$ cat config.mk
export PLATFORM = asap7
export DESIGN_NAME = can_tx_scheduler
export DESIGN_NICKNAME = d
export VERILOG_FILES = /design/src/rtl/can_tx_scheduler.sv
export SDC_FILE = /design/constraint.sdc
export NUM_CORES = 1
export LEC_CHECK = 0
export ABC_AREA = 0
export BUFFER_PORTS_ARGS = -buffer_cell BUFx2_ASAP7_75t_R
export CAP_MARGIN = 25
export CORE_ASPECT_RATIO = 0.5
export CORE_MARGIN = 1
export CORE_UTILIZATION = 44
export CORNER = TC
export DETAILED_ROUTE_END_ITERATION = 8
export PLACE_DENSITY_LB_ADDON = 0.1
export SETUP_SLACK_MARGIN = 2.0
export SKIP_CTS_REPAIR_TIMING = 1
export SYNTH_ARGS = -nofsm -noshare
export SYNTH_HDL_FRONTEND = slang
export SYNTH_SLANG_ARGS = --single-unit
$ cat constraint.sdc
# times in ps, capacitances in fF
create_clock -name clk_i -period 720 [get_ports clk_i]
set_input_delay 108 -clock clk_i [delete_from_list [all_inputs] [get_ports clk_i]]
set_output_delay 108 -clock clk_i [all_outputs]
set_load 10 [all_outputs]
$ cat src/rtl/can_tx_scheduler.sv
// rtl/can_tx_scheduler.sv - priority scheduler sharing one CAN transmit port among NUM_REQ requesters
// Optional frame statistics counters enabled by defining CAN_TX_SCHED_STATS_EN.
module can_tx_scheduler #(
  parameter int NUM_REQ        = 4,
  parameter int MAX_RETRY      = 3,
  parameter int RETRY_GAP      = 1000,
  parameter int TIMEOUT_CYCLES = 100000
) (
  input  logic                  clk_i,
  input  logic                  rst_i,
  input  logic [NUM_REQ-1:0]    req_i,
  input  logic [NUM_REQ*11-1:0] req_id_i,
  input  logic [NUM_REQ*64-1:0] req_data_i,
  output logic [NUM_REQ-1:0]    ack_o,
  output logic [NUM_REQ-1:0]    done_o,
  output logic [NUM_REQ-1:0]    fail_o,
  output logic                  busy_o,
  output logic [10:0]           tx_id_o,
  output logic [63:0]           tx_data_o,
  output logic                  tx_start_strobe_o,
  input  logic                  tx_succeed_i,
  input  logic                  tx_failed_i,
  output logic [15:0]           tx_ok_cnt_o,
  output logic [15:0]           tx_fail_cnt_o
);

  localparam int IW = (NUM_REQ > 1) ? $clog2(NUM_REQ) : 1;
  localparam int TW = $clog2(TIMEOUT_CYCLES + 1);
  localparam int RW = (MAX_RETRY > 0) ? $clog2(MAX_RETRY + 1) : 1;
  localparam int GW = $clog2(RETRY_GAP + 1);
  localparam logic [TW-1:0] TMO_LAST  = TW'(TIMEOUT_CYCLES - 1);
  localparam logic [GW-1:0] GAP_LAST  = GW'(RETRY_GAP - 1);
  localparam logic [RW-1:0] RETRY_MAX = RW'(MAX_RETRY);

  typedef enum logic [1:0] {IDLE, START, WAIT, GAP} state_t;

  state_t               r_state;
  state_t               w_next;
  logic [IW-1:0]        r_win;
  logic [RW-1:0]        r_retry;
  logic [TW-1:0]        r_tmo;
  logic [GW-1:0]        r_gap;
  logic [NUM_REQ-1:0]   r_ack, r_done, r_fail;
  logic                 r_busy, r_strobe;
  logic [10:0]          r_tx_id;
  logic [63:0]          r_tx_data;

  logic                 w_any;
  logic [IW-1:0]        w_win;
  logic [10:0]          w_win_id;
  logic [63:0]          w_win_data;
  logic                 w_ok, w_retry, w_abandon;

  // Strict less-than keeps the lowest index on equal IDs.
  always_comb begin
    w_any      = 1'b0;
    w_win      = '0;
    w_win_id   = '0;
    w_win_data = '0;
    for (int k = 0; k < NUM_REQ; k++) begin
      if (req_i[k] && (!w_any || req_id_i[11*k +: 11] < w_win_id)) begin
        w_any      = 1'b1;
        w_win      = IW'(k);
        w_win_id   = req_id_i[11*k +: 11];
        w_win_data = req_data_i[64*k +: 64];
      end
    end
  end

  always_ff @(posedge clk_i) begin
    if (rst_i) r_state <= IDLE;
    else       r_state <= w_next;
  end

  always_comb begin
    w_next    = r_state;
    w_ok      = 1'b0;
    w_retry   = 1'b0;
    w_abandon = 1'b0;
    case (r_state)
      IDLE:  if (w_any) w_next = START;
      START: w_next = WAIT;
      WAIT: begin
        if (tx_succeed_i) begin
          w_ok   = 1'b1;
          w_next = IDLE;
        end else if (tx_failed_i || r_tmo == TMO_LAST) begin
          if (r_retry < RETRY_MAX) begin
            w_retry = 1'b1;
            w_next  = GAP;
          end else begin
            w_abandon = 1'b1;
            w_next    = IDLE;
          end
        end
      end
      GAP:     if (r_gap == GAP_LAST) w_next = START;
      default: w_next = IDLE;
    endcase
  end

  always_ff @(posedge clk_i) begin
    if (rst_i) begin
      r_win     <= '0;
      r_retry   <= '0;
      r_tmo     <= '0;
      r_gap     <= '0;
      r_ack     <= '0;
      r_done    <= '0;
      r_fail    <= '0;
      r_busy    <= 1'b0;
      r_strobe  <= 1'b0;
      r_tx_id   <= '0;
      r_tx_data <= '0;
    end else begin
      r_ack    <= '0;
      r_done   <= '0;
      r_fail   <= '0;
      r_strobe <= (r_state == START);
      r_busy   <= (w_next != IDLE);
      case (r_state)
        IDLE: begin
          if (w_any) begin
            r_tx_id      <= w_win_id;
            r_tx_data    <= w_win_data;
            r_win        <= w_win;
            r_retry      <= '0;
            r_ack[w_win] <= 1'b1;
          end
        end
        START: r_tmo <= '0;
        WAIT: begin
          if (w_ok) begin
            r_done[r_win] <= 1'b1;
          end else if (w_retry) begin
            r_retry <= r_retry + 1'b1;
            r_gap   <= '0;
          end else if (w_abandon) begin
            r_fail[r_win] <= 1'b1;
          end else begin
            r_tmo <= r_tmo + 1'b1;
          end
        end
        GAP:     r_gap <= r_gap + 1'b1;
        default: ;
      endcase
    end
  end

  assign ack_o             = r_ack;
  assign done_o            = r_done;
  assign fail_o            = r_fail;
  assign busy_o            = r_busy;
  assign tx_id_o           = r_tx_id;
  assign tx_data_o         = r_tx_data;
  assign tx_start_strobe_o = r_strobe;

`ifdef CAN_TX_SCHED_STATS_EN
  logic [15:0] r_ok_cnt, r_fail_cnt;

  always_ff @(posedge clk_i) begin
    if (rst_i) begin
      r_ok_cnt   <= '0;
      r_fail_cnt <= '0;
    end else begin
      if (|r_done && r_ok_cnt != 16'hFFFF)   r_ok_cnt   <= r_ok_cnt + 16'd1;
      if (|r_fail && r_fail_cnt != 16'hFFFF) r_fail_cnt <= r_fail_cnt + 16'd1;
    end
  end

  assign tx_ok_cnt_o   = r_ok_cnt;
  assign tx_fail_cnt_o = r_fail_cnt;
`else
  assign tx_ok_cnt_o   = '0;
  assign tx_fail_cnt_o = '0;
`endif

endmodule

==> qor.txt, run 1 <==
Worst EP required - 785 ps
Detail Route Antenna Nets - 0
post-place setup slack - -61.31 ps
share of cells above drive strength 1 - 44.73%
DR WL/cell - 2.404 microns
M3 wire length - 2237 microns
fin cells - 1979
Worst path most repeated cell - OA211x2
# fillers - 1964
startpoint types - input port
wirelength, routed - 4757 microns
max cap viols - 0
# rows - 48
DRC Markers - 0
flops & latches, synth - 122
Worst R2R Path Depth - 13
area of the multi-input gates - 97.03 sq um
Avg Inst Size Synth - 0.1062 sq um
worst flop-to-flop path endpoint - r_tmo[9]
DR iter-0 viols - 304
clock power share - 33.8%
CP peak stage delay - 47 ps
sink of the worst hold path - tx_id_o[1]
CP max stage cell - AO221x2
top_reg_cell synth - DFFHQNx1
initial cell density of the core - 45.02%
Post-Syn Instances - 1451
clk buf depth - 2
Die Y - 15.23 microns
Pwr Density - 5353 nW/um^2
Int Power - 673.1 uW
Inst Count DP - 1939
Via Count - 15210
Crit Path Category - input port to register
status - finished, final reports clean
Ant. Diodes - 0
Comb pwr share - 42.2%
worst skew pair latency - 79 ps
post-DR vias/cell - 7.686
Hold Path Stages - 3
Fin. Hold Viols - 0
hold wc startpoint - req_id_i[34]
Sink Count - 122
sequential share of the synthesized area - 23.09%
Layout area overhead - 27.00%
count of final max-slew check failures - 0
TritonCTS Buffers - 17
Worst Path Max Fanout - 12
post-detail-place hpwl - 3633 microns
Root Buffer - BUFx8
grt ovf - 0
fmax - 1.410 GHz
pin count of the biggest net entering global routing - 73
number of placed I/O pins - 429
Reg clk slew, reported paths - 12 ps
Slew @ Worst Pin - 248.3 ps
Cell variety after synth - 41
routed length on M4 - 416 microns
CP delay by family, top - compound AO/OA/AOI/OAI gates
share of power burned in registers - 24.0%
Final Wtd Congestion - 0.5964
NetSw - 374.1 uW
Port Buffers - 396
Final Cycle Share - 98.47%
1st-pass router iterations - 4
leak pwr - 0.1719 uW
yosys warns - 1
unrepaired setup endpoints after global routing - false
Reg area - 35.58 sq um
Max-slew headroom - 22.42%
switch share - 35.72%
setup slack, reg-to-reg - 245 ps
cell area after synthesis - 154.1 sq um
vias in the first global route - 14210
total track usage - 12.77%
worst reg2reg path startpoint - r_tmo[0]
first-pass GRT wire length - 7094 microns
CP Cell Sequence - BUFx6f -> AND2x4 -> OA21x2 -> AO222x2 -> AO221x2 -> AND2x4 -> OR4x1 -> OA211x2 -> OA211x2 -> AO21x1 -> AO221x1 -> BUFx3 -> AO221x1 -> AND2x2 -> AO221x1 -> OR4x1 -> OA211x2 -> AO221x2 -> BUFx6f -> BUFx12f -> OA211x2
asr flop ratio synth - 0%
Core Area - 342.2 sq um
NumNets Final - 2154
top layer reached by signal wires - M7
Tmin final - 709.0 ps
setup TNS - 0 ps
TritonCTS clock tree - done
die area - 433.6 sq um
H-tree depth - 4
wire length on M2 - 1680 microns
buffers plus inverters on the worst setup path - 4
slack of the critical path - 11.01 ps
Worst Setup End Kind - register
Clock Skew - 5.707 ps
worst path arrival time - 774 ps
HP Class - input port to register
final setup vio count - 0
VDD IR max - 2.692 mV
width of the die - 28.46 microns
synthesized netlist by cell type, drive strengths merged, types with 6 or more instances:
cell,number,area share [%]
OA21,19,1.3
OA211,139,11
NOR2,13,0.74
AO21,169,9.6
OR2,18,1.0
AND4,13,0.86
AND3,162,9.2
AO221,19,1.8
INV,218,6.2
AOI21,20,1.5
BUF,158,7.9
OR3,32,1.8
DFFHQN,122,23
AO22,9,0.77
NAND2,107,6.1
AND2,82,4.7
MAJ,6,0.51
OR4,76,5.0
AOI221,12,1.6
OAI21,10,0.76
metal layers:
layer,vias up,GRT usage [%]
M2,7877,26.88
M6,2,0
M7,-,0
M3,1101,25.36
M1,5823,-
M4,405,3.797
M5,2,6.385
worst max path at each step:
stage,start,to,slack [ps],cells after the start
floorplan,req_i[0],tx_data_o[27],-58,23
global route,req_id_i[21],tx_data_o[42],1,21
global placement,req_i[0],tx_data_o[17],-55,19
finish,req_i[0],tx_data_o[39],11,21
detailed placement,req_i[0],tx_id_o[7],-61,22
CTS,req_i[0],tx_id_o[10],12,20
tightest hold or removal path, cell delays in order:
cell      delay, ps
BUFx2            16
INVx1            11
AOI221x1         15
logic make-up after synthesis:
family | after synthesis | share of synthesized area (%)
flip-flops | 122 | 23.09
AO/OA/AOI/OAI | 427 | 31.25
AND/OR/NAND/NOR | 512 | 30.28
XOR/XNOR | 7 | 0.7286
adder cells (fa/ha/maj) | 6 | 0.5110
buffers and inverters | 376 | 14.12
other | 1 | 0.02839
power by group through the flow:
stage	clock network, uW	registers, uW	logic, uW
final	354	252	442
after global routing	363	253	457
after CTS	356	252	433
after detailed placement	0	257	432
after global placement	0	257	428
after floorplan	0	254	339
through the flow:
stage | area, sq um | total power [uW] | hold WS [ps] | util [%]
after floorplan | 155.9 | 593.7 | 61.29 | -
after global placement | 185.4 | 684.8 | 63.98 | 54.16
after detailed placement | 185.4 | 688.4 | 64.35 | 54.16
after CTS | 194.0 | 1040 | 57.86 | 56.70
after global routing | 195.7 | 1072 | 60.27 | 57.18
final | 195.7 | 1047 | 61.75 | 57.18
state kept, by name, summed over array words and instances, names as in the netlist:
name,count
r_state,2
tx_data_o,64
r_tmo,17
r_gap,10
busy_o,1
ack_o,4
r_win,2
done_o,4
tx_id_o,11
r_retry,2
fail_o,4
tx_start_strobe_o,1
layout by cell type (no fill, tap or decap), drive strengths merged, types with 12 or more instances in the layout:
cell type  netlist  layout
AND2            82      82
AND3           162     162
AND4            13      13
AO21           169     170
AO221           19      19
AOI21           20      20
AOI221          12      12
BUF            158     530
DFFHQN         122     122
INV            218     221
NAND2          107     107
NOR2            13      13
OA21            19      19
OA211          139     139
OR2             18      18
OR3             32      32
OR4             76      76
TIELO            1      32
final cells by class:
type	count	area share, %
clock buffers	28	4.299
clock inverters	3	0.1341
inverters	218	4.918
multi-input cells	953	49.59
flip-flops and latches	122	18.18
well taps	121	1.803
tie cells	32	0.7153
repair buffers	502	20.36
Power figures use the tool's default switching activity.
==> run 2: changes to the inputs <==
CELL_PAD_IN_SITES_DETAIL_PLACEMENT = 1   (was unset)
CELL_PAD_IN_SITES_GLOBAL_PLACEMENT = 1   (was unset)
CORE_ASPECT_RATIO = unset   (was 0.5)
CORE_UTILIZATION = 35   (was 44)
==> qor.txt, run 2 (same netlist as run 1, synthesis figures left out) <==
VDD IR max - 1.850 mV (-31%)
HP Class - input port to register
Worst EP required - 793 ps (+8 ps)
DRC Markers - 0 (unchanged)
startpoint types - input port
Pwr Density - 4799 nW/um^2 (-10%)
Tmin final - 699.5 ps (-9.444 ps)
routed length on M4 - 563 microns (+35%)
first-pass GRT wire length - 7840 microns (+11%)
pin count of the biggest net entering global routing - 130 (+78%)
Root Buffer - BUFx4
count of final max-slew check failures - 0 (unchanged)
initial cell density of the core - 35.37% (-9.7 points)
H-tree depth - 4 (unchanged)
Ant. Diodes - 0 (unchanged)
final setup vio count - 0 (unchanged)
wire length on M2 - 2011 microns (+20%)
hold slack - 50.95 ps (-10.81 ps)
NumNets Final - 2151 (-0.14%)
worst path arrival time - 773 ps (about the same)
M3 wire length - 2397 microns (+7.2%)
# fillers - 3191 (+62%)
CP max stage cell - AO221x2
CP Cell Sequence - BUFx2 -> INVx1 -> OA21x2 -> AO222x2 -> AO221x2 -> NAND2x2 -> BUFx3 -> AO22x1 -> OA211x2 -> OA211x2 -> AND3x1 -> NAND3x1 -> AND5x1 -> OR4x1 -> AO221x1 -> OR4x1 -> OA211x2 -> AO221x2 -> BUFx6f -> OA211x2
Max-slew headroom - 14.93% (-7.5 points)
max cap viols - 0 (unchanged)
1st-pass router iterations - 4 (unchanged)
Worst Path Max Fanout - 22 (+10)
share of cells above drive strength 1 - 44.34% (-0.38 points)
grt ovf - 0 (unchanged)
post-DR vias/cell - 7.402 (-3.7%)
max reg flops - 64 (unchanged)
Reg clk slew, reported paths - 15 ps (+3 ps)
status - finished, final reports clean
die area - 528.1 sq um (+22%)
clk buf depth - 2 (unchanged)
Die Y - 22.98 microns (+51%)
width of the die - 22.98 microns (-19%)
total track usage - 11.65% (-1.1 points)
Clock Skew - 5.629 ps (-0.07803 ps)
setup slack, reg-to-reg - 247 ps (+2 ps)
Worst Setup End Kind - register
Util after Layout - 44.17% (-13 points)
leak pwr - 0.1649 uW (-4.0%)
DR iter-0 viols - 291 (-4.3%)
TritonCTS clock tree - done
Final Wtd Congestion - 0.5590 (-6.3%)
Crit Path Category - input port to register
worst skew pair latency - 86 ps (+8 ps)
post-detail-place hpwl - 4004 microns (+10%)
Final Cycle Share - 97.16% (-1.3 points)
Sink Count - 122 (unchanged)
Cell Area, Placed - 186.5 sq um (+0.61%)
wirelength, routed - 5249 microns (+10%)
Via Count - 14880 (-2.2%)
most common cell after layout, fill and taps aside - BUFx2
vias in the first global route - 14530 (+2.3%)
most frequent cells in the layout - 395 x BUFx2, 216 x INVx1, 168 x AO21x1
Slew @ Worst Pin - 272.2 ps (+23.97 ps)
Port Buffers - 396 (unchanged)
Power Total - 923.3 uW (-12%)
Layout area overhead - 24.86%
post-route cell area - 192.4 sq um (-1.7%)
Core Area - 435.6 sq um (+27%)
Worst path most repeated cell - OA211x2
fmax - 1.430 GHz (+1.4%)
CP peak stage delay - 46 ps (about the same)
TritonCTS Buffers - 17 (unchanged)
Fin. Hold Viols - 0 (unchanged)
number of placed I/O pins - 429 (unchanged)
unrepaired setup endpoints after global routing - false
# rows - 77 (+60%)
DR WL/cell - 2.611 microns (+8.6%)
Detail Route Antenna Nets - 0 (unchanged)
## run 2: cell count changes in the layout (fill, tap and decap cells not counted), sizes merged
| cell | previous run | this run |
|---|---|---|
| AO21 | 170 | 169 |
| INV | 221 | 228 |
| BUF | 530 | 522 |
## run 2: layout make-up
type	instances	area [sq um]	share of cell area (%)
tie cells	32	1.400	0.7275
well taps	154	4.491	2.334
multi-input cells	952	96.74	50.28
repair buffers	500	39.15	20.35
clock buffers	22	4.534	2.357
flip-flops and latches	122	35.58	18.49
clock inverters	10	0.9331	0.4850
inverters	218	9.564	4.972
## run 2: metal layers
layer,up-vias,GRT usage [%],share of wire (%)
M1,5817,-,-
M2,7961,25.13,38
M3,858,22.78,46
M4,242,5.097,11
M5,0,4.032,5.2
M6,0,0,0
M7,-,0,0
## run 2: path summary, 6_finish.rpt
kind	start	to	cells past startpoint
max	req_id_i[20]	tx_data_o[43]	20
min	req_id_i[34]	tx_id_o[1]	3
max reg2reg	r_tmo[0]	r_tmo[9]	13
min reg2reg	r_win[1]	done_o[1]	1
## run 2: where the power goes
group | switching (uW) | internal, uW | leakage (uW)
combinational | 262 | 176 | 0.130
sequential | 9.73 | 241 | 0.0274
clock | 96.7 | 138 | 0.00793
total | 368 | 555 | 0.165
## run 2: through the flow
step	TNS [ps]	setup slack [ps]	std cells
after detailed placement	-4286	-57.32	1977
after global placement	-3730	-50.67	1977
after floorplan	-3891	-58.42	1482
after CTS	0	27.40	2009
after global routing	0	5.320	2010
final	0	20.46	2010
## run 2: critical path, delay by kind of cell
kind / cells / cell delay (ps)
AND/OR/NAND/NOR: 6 / 203
AO/OA/AOI/OAI: 10 / 353
buffers and inverters: 4 / 98
